--- src/rtl/instruct_loader_pkg.sv ---
// instruct_loader_pkg: state encoding, default geometry and length check for the program loader
package instruct_loader_pkg;

    localparam logic [2:0] IDLE   = 3'd0;
    localparam logic [2:0] LEN_HI = 3'd1;
    localparam logic [2:0] LEN_LO = 3'd2;
    localparam logic [2:0] DATA   = 3'd3;
    localparam logic [2:0] CHECK  = 3'd4;
    localparam logic [2:0] DONE   = 3'd5;
    localparam logic [2:0] ERR    = 3'd6;

    localparam int          DEFAULT_DEPTH     = 256;
    localparam logic [31:0] DEFAULT_BASE_ADDR = 32'h0;

    // A word count is usable only if it is non-zero and fits in instruction memory
    function automatic logic lenIllegal(input logic [15:0] n, input int depth);
        return (n == 16'd0) || (int'(n) > depth);
    endfunction

endpackage

--- src/rtl/instruct_loader_byte_packer.sv ---
// byte_packer: shifts stream bytes MSB-first into a 32-bit word and flags each completed word for one cycle
module byte_packer (
    input  logic        clk,
    input  logic        rstN,
    input  logic        clear,
    input  logic        byteEn,
    input  logic [7:0]  byteIn,
    output logic        lastLane,
    output logic        wordValid,
    output logic [31:0] word
);

    logic [1:0] lane;

    assign lastLane = lane == 2'd3;

    // Shift in bytes; the word is complete (and stays stable) in the cycle after its 4th byte
    always_ff @(posedge clk or negedge rstN) begin
        if (!rstN) begin
            lane      <= 2'd0;
            word      <= 32'd0;
            wordValid <= 1'b0;
        end else if (clear) begin
            lane      <= 2'd0;
            word      <= 32'd0;
            wordValid <= 1'b0;
        end else begin
            wordValid <= byteEn && lastLane;
            if (byteEn) begin
                word <= {word[23:0], byteIn};
                lane <= lane + 2'd1;
            end
        end
    end

endmodule

--- src/rtl/instruct_loader.sv ---
// instruct_loader: framed byte-stream loader that writes big-endian words into instruction memory and checks a trailing checksum
module instruct_loader
    import instruct_loader_pkg::*;
#(
    parameter int          DEPTH     = DEFAULT_DEPTH,
    parameter logic [31:0] BASE_ADDR = DEFAULT_BASE_ADDR
) (
    input  logic        CLK,
    input  logic        RST_n,
    input  logic        Start,
    input  logic        ByteValid,
    input  logic [7:0]  ByteData,
    output logic        ByteReady,
    output logic        ImemWrEn,
    output logic [31:0] ImemWrAddr,
    output logic [31:0] ImemWrData,
    output logic        CpuHold,
    output logic        Done,
    output logic        Error
);

    logic [2:0]  state;
    logic [2:0]  nextState;
    logic [7:0]  lenHi;
    logic [15:0] wordCount;
    logic [15:0] wordsIn;
    logic [15:0] wrIdx;
    logic [7:0]  chkAcc;
    logic [15:0] lenValue;
    logic        accept;
    logic        startLoad;
    logic        lastLane;
    logic        wordValid;
    logic [31:0] word;

    assign accept    = ByteValid && ByteReady;
    assign startLoad = (state == IDLE) && Start;
    assign lenValue  = {lenHi, ByteData};

    byte_packer packer (
        .clk       (CLK),
        .rstN      (RST_n),
        .clear     (startLoad),
        .byteEn    (accept && (state == DATA)),
        .byteIn    (ByteData),
        .lastLane  (lastLane),
        .wordValid (wordValid),
        .word      (word)
    );

    // State register; reset aborts any load in progress
    always_ff @(posedge CLK or negedge RST_n) begin
        if (!RST_n) begin
            state <= IDLE;
        end else begin
            state <= nextState;
        end
    end

    // Frame sequencing: header, N words, checksum; DONE and ERR last one cycle
    always_comb begin
        nextState = state;
        case (state)
            IDLE:    nextState = Start ? LEN_HI : IDLE;
            LEN_HI:  nextState = accept ? LEN_LO : LEN_HI;
            LEN_LO:  nextState = !accept ? LEN_LO : (lenIllegal(lenValue, DEPTH) ? ERR : DATA);
            DATA:    nextState = (accept && lastLane && (wordsIn == wordCount - 16'd1)) ? CHECK : DATA;
            CHECK:   nextState = !accept ? CHECK : ((ByteData == chkAcc) ? DONE : ERR);
            default: nextState = IDLE;
        endcase
    end

    // Handshake, hold and status outputs decoded from the current state and the packer
    always_comb begin
        ByteReady  = (state == LEN_HI) || (state == LEN_LO) || (state == DATA) || (state == CHECK);
        CpuHold    = state != IDLE;
        Done       = state == DONE;
        ImemWrEn   = wordValid;
        ImemWrData = word;
        ImemWrAddr = BASE_ADDR + {14'd0, wrIdx, 2'b00};
    end

    // Length capture, word counters, checksum and the sticky error flag
    always_ff @(posedge CLK or negedge RST_n) begin
        if (!RST_n) begin
            lenHi     <= 8'd0;
            wordCount <= 16'd0;
            wordsIn   <= 16'd0;
            wrIdx     <= 16'd0;
            chkAcc    <= 8'd0;
            Error     <= 1'b0;
        end else begin
            if (startLoad) begin
                wordsIn <= 16'd0;
                wrIdx   <= 16'd0;
                chkAcc  <= 8'd0;
                Error   <= 1'b0;
            end
            if ((state == LEN_HI) && accept) begin
                lenHi <= ByteData;
            end
            if ((state == LEN_LO) && accept) begin
                wordCount <= lenValue;
            end
            if ((state == DATA) && accept) begin
                chkAcc <= chkAcc + ByteData;
                if (lastLane) begin
                    wordsIn <= wordsIn + 16'd1;
                end
            end
            // The address index parks on the last word so it never points past the loaded image
            if (wordValid && (wrIdx != wordCount - 16'd1)) begin
                wrIdx <= wrIdx + 16'd1;
            end
            if (nextState == ERR) begin
                Error <= 1'b1;
            end
        end
    end

endmodule

--- config.mk ---
export PLATFORM = ihp-sg13g2
export DESIGN_NAME = instruct_loader
export DESIGN_NICKNAME = d
export VERILOG_FILES = /design/src/rtl/instruct_loader_pkg.sv /design/src/rtl/instruct_loader_byte_packer.sv /design/src/rtl/instruct_loader.sv
export SDC_FILE = /design/constraint.sdc
export NUM_CORES = 1
export LEC_CHECK = 0
export BUFFER_PORTS_ARGS = -buffer_cell sg13g2_buf_2
export CAP_MARGIN = 20
export CORE_ASPECT_RATIO = 1.4
export CORE_MARGIN = 17
export CORE_UTILIZATION = 55
export CTS_CLUSTER_DIAMETER = 100
export DETAILED_ROUTE_END_ITERATION = 10
export PLACE_DENSITY = 0.81
export SYNTH_ARGS = -nofsm -noshare
export SYNTH_HDL_FRONTEND = slang
export SYNTH_SLANG_ARGS = --single-unit
--- constraint.sdc ---
create_clock -name CLK -period 2.6 [get_ports CLK]
set_input_delay 0.39 -clock CLK [delete_from_list [all_inputs] [get_ports CLK]]
set_output_delay 0.39 -clock CLK [all_outputs]
set_load 0.02 [all_outputs]
Word level (Yosys, flattened, before mapping)
Cells that the tools add are included.

Mux-type cells: 22. Equal/unequal tests: 10. Reduce and logical (&&, ||, !) cells: 19. Magnitude comparators: 1. $add $sub $neg: 5.

Operators with widths (count): $mux W16 (5); $mux W32 (2); $add A16 B1 Y16 const B (2); $eq A16 B16 Y1 (1); $gt A16 B9 Y1 const B (1); $logic_not A16 Y1 (1); $mux W8 (2); $ne A16 B16 Y1 (1); $sub A16 B1 Y16 const B (1); $pmux W3 S5 (1); $mux W2 (5); $eq A3 B3 Y1 const B (3); $logic_and A1 B1 Y1 (9); $mux W3 (3); $add A8 B8 Y8 (1); $eq A8 B8 Y1 (1); $eq A3 B2 Y1 const B (2); $reduce_bool A2 Y1 (3); $logic_or A1 B1 Y1 (4); $mux W1 (4); $eq A3 B1 Y1 const B (1); $logic_not A3 Y1 (1); $reduce_bool A3 Y1 (1); $add A2 B1 Y2 const B (1); $eq A2 B2 Y1 const B (1).

Bits in registers: 103. Output and inout port bits: 69. Input bits: 12. Logic and storage cells: 67.

Logic depth before layout (Yosys ltp)
Gate-level depths: netlist of run 1.

Word-level depth: 11. Mapped depth: 11. Gate-level depth less buffers: 7.

Cells and area by module
Synthesis of run 1 repeated with hierarchy kept, for this count alone.

Cells, all modules: 732. Area, all modules: 11670.1 µm².

Modules (own cells, without submodules): instruct_loader (seq. area each 3331.2 µm², times used 1, area each 8792.4 µm², cells each 581); byte_packer (seq. area each 1714.6 µm², times used 1, area each 2877.6 µm², cells each 151).

Least setup slack after synthesis of run 1
OpenSTA, ideal clock, no wires.

Kind: register to register. Start point: reg wordCount[0]. End point: reg wrIdx[14]. Buffers on the path: 4. Stages on the path, launching flop included: 12. Arrival: 1.466 ns. Setup time: 0.123 ns. Path slack: 1.011 ns. Cell sequence: dfrbpq_1 buf_4 or4_1 buf_4 nor4_2 a21o_1 nand4_1 and3_1 a22oi_1 buf_4 buf_8 o21ai_1.

Word-level cells in the longest chain between the ends: 4. Elaborated cells on any way between the ends: 5. Those cells by class: add/sub: 1; eq/ne: 1; mux: 1; reduce/logical: 2.

RTL lines: from (decl) (RTL line instruct_loader.sv:25) `logic [15:0] wordCount;`; from (signal assigned) (RTL line instruct_loader.sv:103) `wordCount <= lenValue;`; $sub A16 B1 Y16 * (RTL line instruct_loader.sv:112) `if (wordValid && (wrIdx != wordCount - 16'd1)) begin`; $ne A16 B16 Y1 * (RTL line instruct_loader.sv:112); $logic_and A1 B1 Y1 * (RTL line instruct_loader.sv:112); $mux W16 / $reduce_bool A2 Y1 (equally long branches); to (signal assigned) (RTL line instruct_loader.sv:113) `wrIdx <= wrIdx + 16'd1;`; to (decl) (RTL line instruct_loader.sv:27) `logic [15:0] wrIdx;`.

Every way passes the cells marked *; elsewhere a longest branch is shown, timed or not. A chain may end at the register's enable or synchronous reset.

Worst setup path in the final report of run 1
Start point: reg wordCount[1]. End point: reg state[0].

Word-level cells in the longest chain between the ends: 5.

RTL lines: $sub A16 B1 Y16 (RTL line instruct_loader.sv:67) `DATA: nextState = (accept && lastLane && (wordsIn == wordCount - 16'd1)) ? CHECK : DATA;`; $eq A16 B16 Y1 (RTL line instruct_loader.sv:67); $logic_and A1 B1 Y1 (RTL line instruct_loader.sv:67); $mux W3 (RTL line instruct_loader.sv:67); $pmux W3 S5 (RTL line instruct_loader.sv:63) `case (state)`; named net nextState[0] (RTL line instruct_loader.sv:23) `logic [2:0] nextState;`; to (signal assigned) (RTL line instruct_loader.sv:56) `state <= nextState;`; to (decl) (RTL line instruct_loader.sv:22) `logic [2:0] state;`.

The timed path passes the listed nets, and every way through them passes these cells.

==> results of run 1 <==
## registers in the layout, summed over array words and instances (netlist names)
register	cells
wrIdx	16
Error	1
packer.wordValid	1
state	3
packer.word	32
lenHi	8
chkAcc	8
wordsIn	16
wordCount	16
packer.lane	2
## placed cells by master, fill, tap and decap left out, types with 4 or more instances in the layout
| master | instances |
|---|---|
| or4_1 | 7 |
| nor2_1 | 33 |
| buf_16 | 16 |
| dfrbpq_1 | 103 |
| nand2b_1 | 8 |
| a21o_1 | 6 |
| nor4_1 | 16 |
| or2_1 | 8 |
| and2_1 | 15 |
| a221oi_1 | 4 |
| and3_1 | 13 |
| nand3_1 | 62 |
| tielo | 16 |
| xnor2_1 | 29 |
| o21ai_1 | 98 |
| buf_1 | 58 |
| xor2_1 | 20 |
| and4_1 | 6 |
| nand2_1 | 53 |
| inv_1 | 74 |
| mux2_1 | 21 |
| nand3b_1 | 11 |
| nor4_2 | 5 |
| buf_2 | 66 |
| nor2b_1 | 12 |
| nor3_1 | 37 |
| nand4_1 | 15 |
| a22oi_1 | 11 |
| a21oi_1 | 8 |
## where the power goes
part	internal [mW]	switching, mW
logic	0.607	0.837
registers	2.62	0.263
clock network	0.931	0.463
total	4.16	1.56
## stage by stage
| step | std cells | util (%) | cell area (um2) | power, mW |
|---|---|---|---|---|
| 2_1_floorplan | 768 | - | 11550 | 4.037 |
| 3_3_place_gp | 812 | 58.35 | 11790 | 4.247 |
| 3_5_place_dp | 812 | 58.35 | 11790 | 4.326 |
| 4_1_cts | 838 | 62.31 | 12580 | 5.730 |
| 5_1_grt | 838 | 62.31 | 12580 | 5.987 |
| 6_report | 838 | 62.31 | 12580 | 5.721 |
## synth_stat cells, drive strengths merged, types with 4 or more instances
cell | count | area (um2)
a21oi | 8 | 72.58
buf | 81 | 792.9
mux2 | 23 | 420.9
xor2 | 20 | 290.3
nand3b | 11 | 139.7
nor2 | 33 | 239.5
and2 | 15 | 136.1
or2 | 8 | 72.58
nand4 | 15 | 163.3
a221oi | 4 | 58.06
xnor2 | 29 | 420.9
nand2 | 53 | 384.7
nand3 | 62 | 562.5
a22oi | 11 | 119.3
nand2b | 8 | 72.58
o21ai | 98 | 889.1
and3 | 13 | 165.1
nor2b | 12 | 108.9
nor3 | 38 | 352.0
or4 | 7 | 101.6
inv | 66 | 361.1
dfrbpq | 103 | 5046
a21o | 6 | 76.20
nor4 | 21 | 283.0
and4 | 6 | 87.09
## metal layers
layer / wire [um] / share of wire, % / up-vias / GRT usage (%)
Metal1: - / - / 2778 / -
Metal2: 12040 / 56 / 2538 / 25.40
Metal3: 8212 / 38 / 219 / 12.50
Metal4: 1291 / 6.0 / 0 / 0.4750
Metal5: 0 / 0 / - / 0
## layout make-up
type                    instances  area share, %
inverters                      66          2.869
clock inverters                 9         0.3893
clock buffers                  17          5.954
multi-input cells             502          41.55
repair buffers                125          8.218
tie cells                      16         0.9227
flip-flops and latches        103          40.10
## kinds of logic after synthesis
group,after synthesis
simple gates,303
buf+inv,147
compound gates,127
flops,103
xor+xnor,49
mux,23
other cells,1
## path summary, 6_finish.rpt
| kind | to | slack, ns | cells after the start |
|---|---|---|---|
| min in group asynchronous | wordCount[14]$_DFFE_PN0P_ | 0.35 | 1 |
| setup / recovery | state[0]$_DFF_PN0_ | 0.64 | 7 |
| hold / removal | Error$_DFFE_PN0P_ | 0.29 | 2 |
| hold reg to reg | Error$_DFFE_PN0P_ | 0.29 | 2 |
| max in group asynchronous | wordCount[5]$_DFFE_PN0P_ | 1.49 | 4 |
| setup reg to reg | state[0]$_DFF_PN0_ | 0.64 | 7 |
## worst reg2reg max path, delay by kind of cell, from the launching register on
kind	cells	stage delay, ns
DFF	1	0.25
and+or+nand+nor	5	1.21
AOI/OAI and AO/OA	1	0.16
xor gates and xnor gates	1	0.20
==> flow_summary.json, run 1 <==
{
  "drtIter0Drc": 383,
  "drt_pass1_iterations": 4,
  "min_from": "Error$_DFFE_PN0P_",
  "numCtsBuffers": 17,
  "post_cts_resize_count": 0,
  "grt_start_max_net_pins": 17,
  "drc": 0,
  "violations": "max-fanout violations",
  "crit_top_cell": "nand4_1",
  "ys.flop_type": "dfrbpq_1",
  "wl_per_cell_um": 25.71,
  "drv_fanout": 1,
  "clk_latency_ns": 0.30,
  "synth.area.mux_share_pct": 3.681,
  "p_leak_nw": 549.2,
  "period_minus_slack_ns": 1.960,
  "outcome": "complete, but fails checks",
  "grt_pass1_vias": 5278,
  "rsz0062_at_grt": "no",
  "die-area_um2": 31890,
  "postCtsSetupBuffers": 0,
  "r2r-start": "wordCount[1]$_DFFE_PN0P_",
  "ctsLongestPathBuffers": 2,
  "cp.required_ns": 2.76,
  "place.gp.congestion": 0.5111,
  "totalWireLength_um": 21540,
  "netlist_area_um2": 11440,
  "drive_above_1_share_pct": 11.10,
  "worstPathCellList": "nor4_2 -> nand4_1 -> xnor2_1 -> nor3_1 -> nand3b_1 -> o21ai_1 -> nand4_1",
  "viasPerCell": 6.605,
  "synth_comb_area_leader": "simple AND/OR/NAND/NOR gates",
  "antennaDiodeCount": 0,
  "critPathMaxStageDelay_ns": 0.39,
  "register_area_um2": 5046,
  "yosys_warnings": 1,
  "fin_ws_ns": 0.6399,
  "crit_buf_inv": 0,
  "start_kind": "register",
  "antenna_left": 0,
  "grtUsageTotal_pct": 9.251,
  "holdBufCountCts": 0,
  "fmax_ghz": 0.5102,
  "grt_overflow": 0,
  "portBuffers": 64,
  "tightestPinTransition_ns": 0.4011,
  "cts_tree": "built",
  "fp.dieW_um": 155.9,
  "taps": 0,
  "synth-xor-area-share_pct": 6.219,
  "hpwl_um": 16900,
  "crit_type": "register to register",
  "drv_cap": 0,
  "ys_seq_area_share_pct": 44.12,
  "slowest_stage": "nand4_1",
  "clock_skew_ns": 0.009110,
  "core_area_um2": 20200,
  "hold_viol_final": 0,
  "cp-startpoint": "wordCount[1]$_DFFE_PN0P_",
  "arrival_ns": 2.12,
  "max-vdd-ir-drop_mv": 5.347,
  "hold_class": "register to register",
  "layout.nets": 843,
  "synth_compound_area_share_pct": 10.63,
  "grt_pass1_wl_um": 34500,
  "start_util_pct": 56.62,
  "cts-root-buf": "buf_8",
  "clock_sinks": 103,
  "min_period_over_period_pct": 75.39,
  "setup_viol": 0,
  "ys_ff_latch": 103,
  "synth_cell_types": 35,
  "timing.hold.ws_ns": 0.2907,
  "clkSlewWorstSetupHoldPaths_ns": 0.03,
  "cpLargestDelayFamily": "simple AND/OR/NAND/NOR gates",
  "areaGrowthSynthToFinish_pct": 10.04,
  "multiInputGateArea_um2": 5229,
  "syn_inst": 753,
  "ios": 81,
  "nFillCells": 1025,
  "slew_violations": 0,
  "tns_ns": 0,
  "fp.dieH_um": 204.6,
  "via_count": 5535,
  "synth.avg_cell_area_um2": 15.19,
  "cp_max_fo": 8,
  "yosys.area_share.simple_pct": 25.20,
  "p_per_area_nw_per_um2": 454.6,
  "cp-end-kind": "register",
  "rows": 44,
  "antenna_found_initial": 0,
  "pre_cts_ws_ns": 0.6617,
  "max_slew_margin_pct": 84.00,
  "ctsHtreeMaxLevel": 4
}
(Power assumes the default switching activity.)
==> run 2, diff against run 1 <==
--- a/config.mk
+++ b/config.mk
@@ -5,14 +5,15 @@
 export SDC_FILE = /design/constraint.sdc
 export NUM_CORES = 1
 export LEC_CHECK = 0
+export ABC_AREA = 1
 export BUFFER_PORTS_ARGS = -buffer_cell sg13g2_buf_2
 export CAP_MARGIN = 20
 export CORE_ASPECT_RATIO = 1.4
 export CORE_MARGIN = 17
-export CORE_UTILIZATION = 55
+export CORE_UTILIZATION = 52
 export CTS_CLUSTER_DIAMETER = 100
 export DETAILED_ROUTE_END_ITERATION = 10
-export PLACE_DENSITY = 0.81
+export PLACE_DENSITY = 0.82
 export SYNTH_ARGS = -nofsm -noshare
 export SYNTH_HDL_FRONTEND = slang
 export SYNTH_SLANG_ARGS = --single-unit
==> constraint.sdc (replaced) <==
create_clock -name CLK -period 1.73 [get_ports CLK]
set_input_delay 0.2595 -clock CLK [delete_from_list [all_inputs] [get_ports CLK]]
set_output_delay 0.2595 -clock CLK [all_outputs]
set_load 0.02 [all_outputs]
==> run 2 against run 1 <==
  * The run ends with max-fanout violations, negative setup slack unresolved
  * Routed wire length increased by 1.1%
  * Sequential share of layout area decreased by 0.052 points
  * Area after synthesis decreased by 14%
  * Die area decreased by 7.6%
  * Final cell count increased by 7.5%
  * Clock skew decreased by 0.0052 ns
  * Sequential power increased by 48%
  * Fmax decreased by 7.2%
  * Combinational power increased by 62%
  * Final area increased by 0.27%
  * Worst setup slack got worse by 1.0 ns
  * Clock-buffer cell count unchanged
  * Critical endpoint is now Error$_DFFE_PN0P_
==> flow_summary.json, run 2 <==
{
  "timing.hold.ws_ns": 0.1667,
  "cts_tree": "built",
  "antenna_found_initial": 0,
  "fmax_ghz": 0.4734,
  "holdBufCountCts": 0,
  "drc": 0,
  "ys_ff_latch": 103,
  "p_per_area_nw_per_um2": 688.8,
  "dr_wl_metal3_um": 7821,
  "hold_viol_final": 0,
  "grt_overflow": 0,
  "fin_cells": 901,
  "layout_common_cells": "buf_1 (152), nand2_1 (124), dfrbpq_1 (99)",
  "grtUsageTotal_pct": 9.630,
  "final_common_cell": "buf_1",
  "ctsLongestPathBuffers": 2,
  "grt_pass1_vias": 5004,
  "cts-root-buf": "buf_8",
  "wl_metal2_um": 11820,
  "arrival_ns": 2.29,
  "tightestPinTransition_ns": 0.3200,
  "yosysMostFrequentCell": "nand2_1",
  "viasPerCell": 5.991,
  "antenna_left": 0,
  "rows": 42,
  "wl_metal4_um": 2116,
  "largest_reg_flops": 32,
  "start_util_pct": 53.34,
  "cp-end-kind": "register",
  "core_area_um2": 18370,
  "synth.avg_cell_area_um2": 15.07,
  "synth_top_area_share_pct": 51.51,
  "wl_per_cell_um": 24.17,
  "fin_ws_ns": -0.3825,
  "nFillCells": 807,
  "syn_inst": 650,
  "setup_viol": 27,
  "clkSlewWorstSetupHoldPaths_ns": 0.03,
  "die-area_um2": 29460,
  "clk_latency_ns": 0.30,
  "max-vdd-ir-drop_mv": 8.719,
  "drtIter0Drc": 433,
  "via_count": 5398,
  "rsz0062_at_grt": "yes",
  "fin_area_um2": 12620,
  "hold_class": "input port to async pin",
  "clock_sinks": 103,
  "slew_violations": 0,
  "yosys_warnings": 1,
  "max_slew_margin_pct": 87.24,
  "outcome": "complete, but fails checks",
  "grt_start_max_net_pins": 17,
  "ys.flop_type": "dfrbpq_1",
  "cp.required_ns": 1.91,
  "top_layer": "Metal5",
  "placed_area_um2": 11200,
  "drv_fanout": 1,
  "min_period_over_period_pct": 122.1,
  "tns_ns": -7.182,
  "ios": 81,
  "totalWireLength_um": 21780,
  "cp_max_fo": 4,
  "period_minus_slack_ns": 2.112,
  "crit_type": "register to register",
  "synthTopCellsByCount": "nand2_1 (143), dfrbpq_1 (103), o21ai_1 (79)",
  "fp.dieW_um": 150,
  "place.gp.congestion": 0.5163,
  "antennaDiodeCount": 0,
  "netlist_area_um2": 9796,
  "drive_above_1_share_pct": 18.76,
  "start_kind": "register",
  "p_leak_nw": 460.5,
  "reg2reg_depth": 15,
  "hpwl_um": 15420,
  "fp.dieH_um": 196.4,
  "drt_pass1_iterations": 5,
  "clock_skew_ns": 0.003890,
  "dp.cells": 819,
  "numCtsBuffers": 17,
  "ctsHtreeMaxLevel": 4,
  "portBuffers": 64,
  "ys_seq_area_share_pct": 51.51,
  "regMostFlops": "packer.word",
  "synth_cell_types": 30,
  "taps": 0,
  "yosysTopAreaCell": "dfrbpq_1",
  "layout.nets": 906,
  "areaGrowthSynthToFinish_pct": 28.82,
  "ys_top_cells_by_area": "dfrbpq_1 (52%), nand2_1 (11%), o21ai_1 (7.3%)",
  "drv_cap": 0,
  "grt_pass1_wl_um": 32800,
  "violations": "max-fanout violations, negative setup slack"
}
run 2: changes by cell type in the layout (fill, tap and decap cells not counted), moves of 21 or more:
cell     change
nand2_2     +28
nand3_1     -22
nand2_1     +71
mux2_1      -21
buf_1       +94
nor3_1      -29
run 2: final timing paths:
path | endpoint | slack [ns] | from
max | Error$_DFFE_PN0P_ | -0.38 | wordCount[3]$_DFFE_PN0P_
min | lenHi[7]$_DFFE_PN0P_ | 0.17 | RST_n
max reg2reg | Error$_DFFE_PN0P_ | -0.38 | wordCount[3]$_DFFE_PN0P_
min reg2reg | packer.word[30]$_DFFE_PN0P_ | 0.29 | packer.word[30]$_DFFE_PN0P_
max in group asynchronous | chkAcc[2]$_DFFE_PN0P_ | 1.01 | RST_n
min in group CLK | wordCount[7]$_DFFE_PN0P_ | 0.19 | ByteData[7]
run 2: metrics by stage:
step,utilization [%],setup slack [ns],total power [mW]
2_1_floorplan,-,-0.3275,5.525
6_report,68.71,-0.3825,8.692
5_1_grt,68.71,-0.5713,9.065
3_5_place_dp,61.01,-0.4430,6.301
3_3_place_gp,61.01,-0.3285,6.178
4_1_cts,67.50,-0.2537,8.525
run 2: critical path, stage by stage (launching register included):
cell,delay [ns]
dfrbpq_1,0.18
inv_1,0.07
nand4_1,0.19
nor3_2,0.14
nand4_1,0.12
buf_4,0.11
nor3_2,0.11
buf_1,0.10
nand4_1,0.16
nand2_2,0.09
xnor2_1,0.19
buf_1,0.12
nand4_1,0.12
nand2_1,0.09
nand3_1,0.14
nand2_1,0.06
run 2: final cells by class:
cell class | count | area, um2 | share of cell area, %
Inverter | 80 | 455.4 | 3.609
Clock inverter | 9 | 48.99 | 0.3882
Clock buffer | 17 | 749.3 | 5.938
Multi-Input combinational cell | 428 | 4079 | 32.32
Tie cell | 16 | 116.1 | 0.9202
Timing Repair Buffer | 248 | 2117 | 16.78
Sequential cell | 103 | 5053 | 40.04
run 2: repair_timing:
item | CTS | global route
setup buffers | 42 | 30
endpoints found under the setup margin | 23 | 32
gates resized for setup | 23 | 31
pin swaps | 22 | 20
run 2: metal layers:
layer | vias to the layer above | track usage, %
Metal1 | 2626 | -
Metal2 | 2470 | 26.83
Metal3 | 296 | 12.66
Metal4 | 6 | 0.4043
Metal5 | - | 0
run 2: kinds of logic after synthesis:
kind of cell,share of synthesized area (%)
compound gates,9.594
simple gates,22.75
flops,51.51
xor+xnor,8.002
buf+inv,8.076
other cells,0.07409
run 2: where the power goes:
part	internal, mW	total [mW]	switching, mW
Combinational	0.935	2.34	1.41
Sequential	4.01	4.27	0.262
Clock	1.40	2.08	0.683
==> run 3, diff against run 2 <==
--- a/config.mk
+++ b/config.mk
@@ -16,4 +16,5 @@
 export PLACE_DENSITY = 0.82
 export SYNTH_ARGS = -nofsm -noshare
 export SYNTH_HDL_FRONTEND = slang
+export SYNTH_HIERARCHICAL = 1
 export SYNTH_SLANG_ARGS = --single-unit
==> run 3 against run 2 <==
  * Synthesized cell count increased by 4.2%
  * The run still ends with max-fanout violations, negative setup slack unresolved
  * First-iteration DRC count shrank 8.5%
  * Via count shrank 1.5%
==> flow_summary.json, run 3 <==
{
  "setup_viol": 23,
  "min_period_over_period_pct": 112.7,
  "regMostFlops": "packer/word",
  "numCtsBuffers": 17,
  "cp-end-kind": "register",
  "drc": 0,
  "fp.dieH_um": 198.8,
  "r2r-start": "wordCount[0]$_DFFE_PN0P_",
  "fin_ws_ns": -0.2201,
  "ctsLongestPathBuffers": 2,
  "p_leak_nw": 496.3,
  "rows": 43,
  "drive_above_1_share_pct": 18.92,
  "synth_cell_types": 30,
  "holdBufCountCts": 0,
  "violations": "max-fanout violations, negative setup slack",
  "worstPathCellList": "buf_2 -> inv_1 -> nand2_1 -> nand2_1 -> xnor2_1 -> nand2_1 -> nor3_2 -> and2_1 -> nand3_1 -> nor2_1 -> nand3_1 -> nor2_2 -> nand3_1 -> nor2_2 -> nand3_1 -> nand2_2 -> buf_8 -> nand3_1 -> nand2_1",
  "critPathMaxStageDelay_ns": 0.19,
  "viasPerCell": 5.850,
  "yosysMostFrequentCell": "nand2_1",
  "areaGrowthSynthToFinish_pct": 25.08,
  "nFillCells": 866,
  "period_minus_slack_ns": 1.950,
  "p_total_mw": 8.731,
  "layout.nets": 908,
  "hpwl_um": 15410,
  "drtIter0Drc": 396,
  "min_from": "ByteData[6]",
  "core_area_um2": 19040,
  "timing.hold.ws_ns": 0.1677,
  "grt_pass1_wl_um": 32640,
  "cts_tree": "built",
  "crit_buf_inv": 3,
  "place.gp.congestion": 0.5016,
  "cts-root-buf": "buf_8",
  "fmax_ghz": 0.5128,
  "start_util_pct": 53.02,
  "clkSlewWorstSetupHoldPaths_ns": 0.03,
  "tns_ns": -3.875,
  "ys_top_cells_by_area": "dfrbpq_1 (50%), nand2_1 (11%), o21ai_1 (7.1%)",
  "max-vdd-ir-drop_mv": 13.96,
  "yosysTopAreaCell": "dfrbpq_1",
  "tightestPinTransition_ns": 0.3701,
  "die-area_um2": 30170,
  "totalWireLength_um": 21180,
  "wl_per_cell_um": 23.30,
  "fp.dieW_um": 151.8,
  "netlist_area_um2": 10090,
  "whs_endpoint": "packer/word[6]$_DFFE_PN0P_",
  "crit_top_cell": "nand3_1",
  "synth_top_area_share_pct": 49.99,
  "slew_violations": 0,
  "arrival_ns": 2.12,
  "cpLargestDelayFamily": "simple AND/OR/NAND/NOR gates",
  "hold_class": "input port to register",
  "max_slew_margin_pct": 85.24,
  "ys_seq_area_share_pct": 49.99,
  "taps": 0,
  "ys_ff_latch": 103,
  "grt_start_max_net_pins": 17,
  "synth.avg_cell_area_um2": 14.91,
  "yosys_warnings": 4,
  "antennaDiodeCount": 0,
  "clk_latency_ns": 0.30,
  "via_count": 5318,
  "drv_cap": 0,
  "antenna_found_initial": 0,
  "clock_sinks": 103,
  "antenna_left": 0,
  "grtUsageTotal_pct": 9.445,
  "final_common_cell": "buf_1",
  "crit_type": "register to register",
  "cp_max_fo": 7,
  "drv_fanout": 1,
  "min_path_cells": 3,
  "drt_pass1_iterations": 4,
  "reg2reg_depth": 19,
  "start_kind": "register",
  "cp.required_ns": 1.90,
  "p_per_area_nw_per_um2": 691.6,
  "rsz0062_at_grt": "yes",
  "ios": 81,
  "slowest_stage": "dfrbpq_2",
  "clock_skew_ns": 0.008685,
  "ys.flop_type": "dfrbpq_1",
  "hold_viol_final": 0,
  "syn_inst": 677,
  "ctsHtreeMaxLevel": 4,
  "grt_pass1_vias": 4974,
  "largest_reg_flops": 32,
  "portBuffers": 64,
  "ff2ff_setup_slack_ns": -0.22,
  "synthTopCellsByCount": "nand2_1 (147), dfrbpq_1 (103), inv_1 (98)",
  "outcome": "complete, but fails checks",
  "grt_overflow": 0,
  "layout_common_cells": "buf_1 (143), nand2_1 (129), inv_1 (103)",
  "r2r_end": "wrIdx[8]$_DFFE_PN0P_"
}
run 3: cell count changes in the layout (fill, tap and decap cells not counted), sizes merged, moves of 2 or more:
cell,previous run,this run
nor3,13,17
xnor2,36,39
xor2,18,14
nor2,34,40
mux2,0,2
nand2,152,165
buf,265,242
nor2b,12,7
inv,89,109
a21oi,22,17
nor4,6,4
run 3: logic make-up after synthesis:
family                 Yosys count  synth area share, %
AO/OA/AOI/OAI                   98                8.862
XOR/XNOR                        53                7.622
other                            1              0.07190
flip-flops                     103                49.99
AND/OR/NAND/NOR                286                23.49
buffers and inverters          134                9.599
multiplexers                     2               0.3595
run 3: area by class of cell:
class,count,area (um2),share of cell area [%]
multi-input cells,439,4208,33.33
flip-flops and latches,103,5053,40.03
clock buffers,23,792.9,6.281
repair buffers,219,1847,14.63
tie cells,16,116.1,0.9198
clock inverters,9,48.99,0.3880
inverters,100,558.8,4.427
run 3: per-stage QoR:
step / instances / instance area, um2 / utilization [%] / setup slack (ns)
6_report: 909 / 12620 / 66.32 / -0.2201
5_1_grt: 909 / 12620 / 66.32 / -0.3815
4_1_cts: 902 / 12430 / 65.32 / -0.1842
3_5_place_dp: 850 / 11410 / 59.96 / -0.1994
3_3_place_gp: 850 / 11410 / 59.96 / -0.1857
2_1_floorplan: 692 / 10270 / - / -0.3247
run 3: timing repair:
item                       4_1_cts  5_1_grt
pin swaps                       12       15
setup buffers                   20       14
setup endpoints to repair       24       29
gates resized for setup          9       29
run 3: report_power, final:
part	switching [mW]	internal [mW]	total, mW
Combinational	1.41	0.875	2.29
Sequential	0.267	4.02	4.29
Clock	0.711	1.44	2.15
Total	2.39	6.34	8.73
run 3: worst max path at each step:
stage | from | endpoint | depth (start not counted)
3_5_place_dp | ByteValid | Error$_DFFE_PN0P_ | 19
6_report | wordCount[0]$_DFFE_PN0P_ | wrIdx[8]$_DFFE_PN0P_ | 19
2_1_floorplan | wordCount[0]$_DFFE_PN0P_ | wrIdx[13]$_DFFE_PN0P_ | 17
3_3_place_gp | ByteValid | Error$_DFFE_PN0P_ | 19
5_1_grt | wordCount[4]$_DFFE_PN0P_ | wrIdx[1]$_DFFE_PN0P_ | 17
4_1_cts | wordCount[0]$_DFFE_PN0P_ | Error$_DFFE_PN0P_ | 18
run 3: per-layer routing:
metal   track usage, %  wire (um)
Metal2           28.14      12410
Metal3           11.36       7287
Metal4          0.7077       1481
Metal5               0          0
run 3: tightest hold or removal path, cell delays in order:
cell and delay [ns]:
buf_2 0.07, inv_1 0.04, o21ai_1 0.06
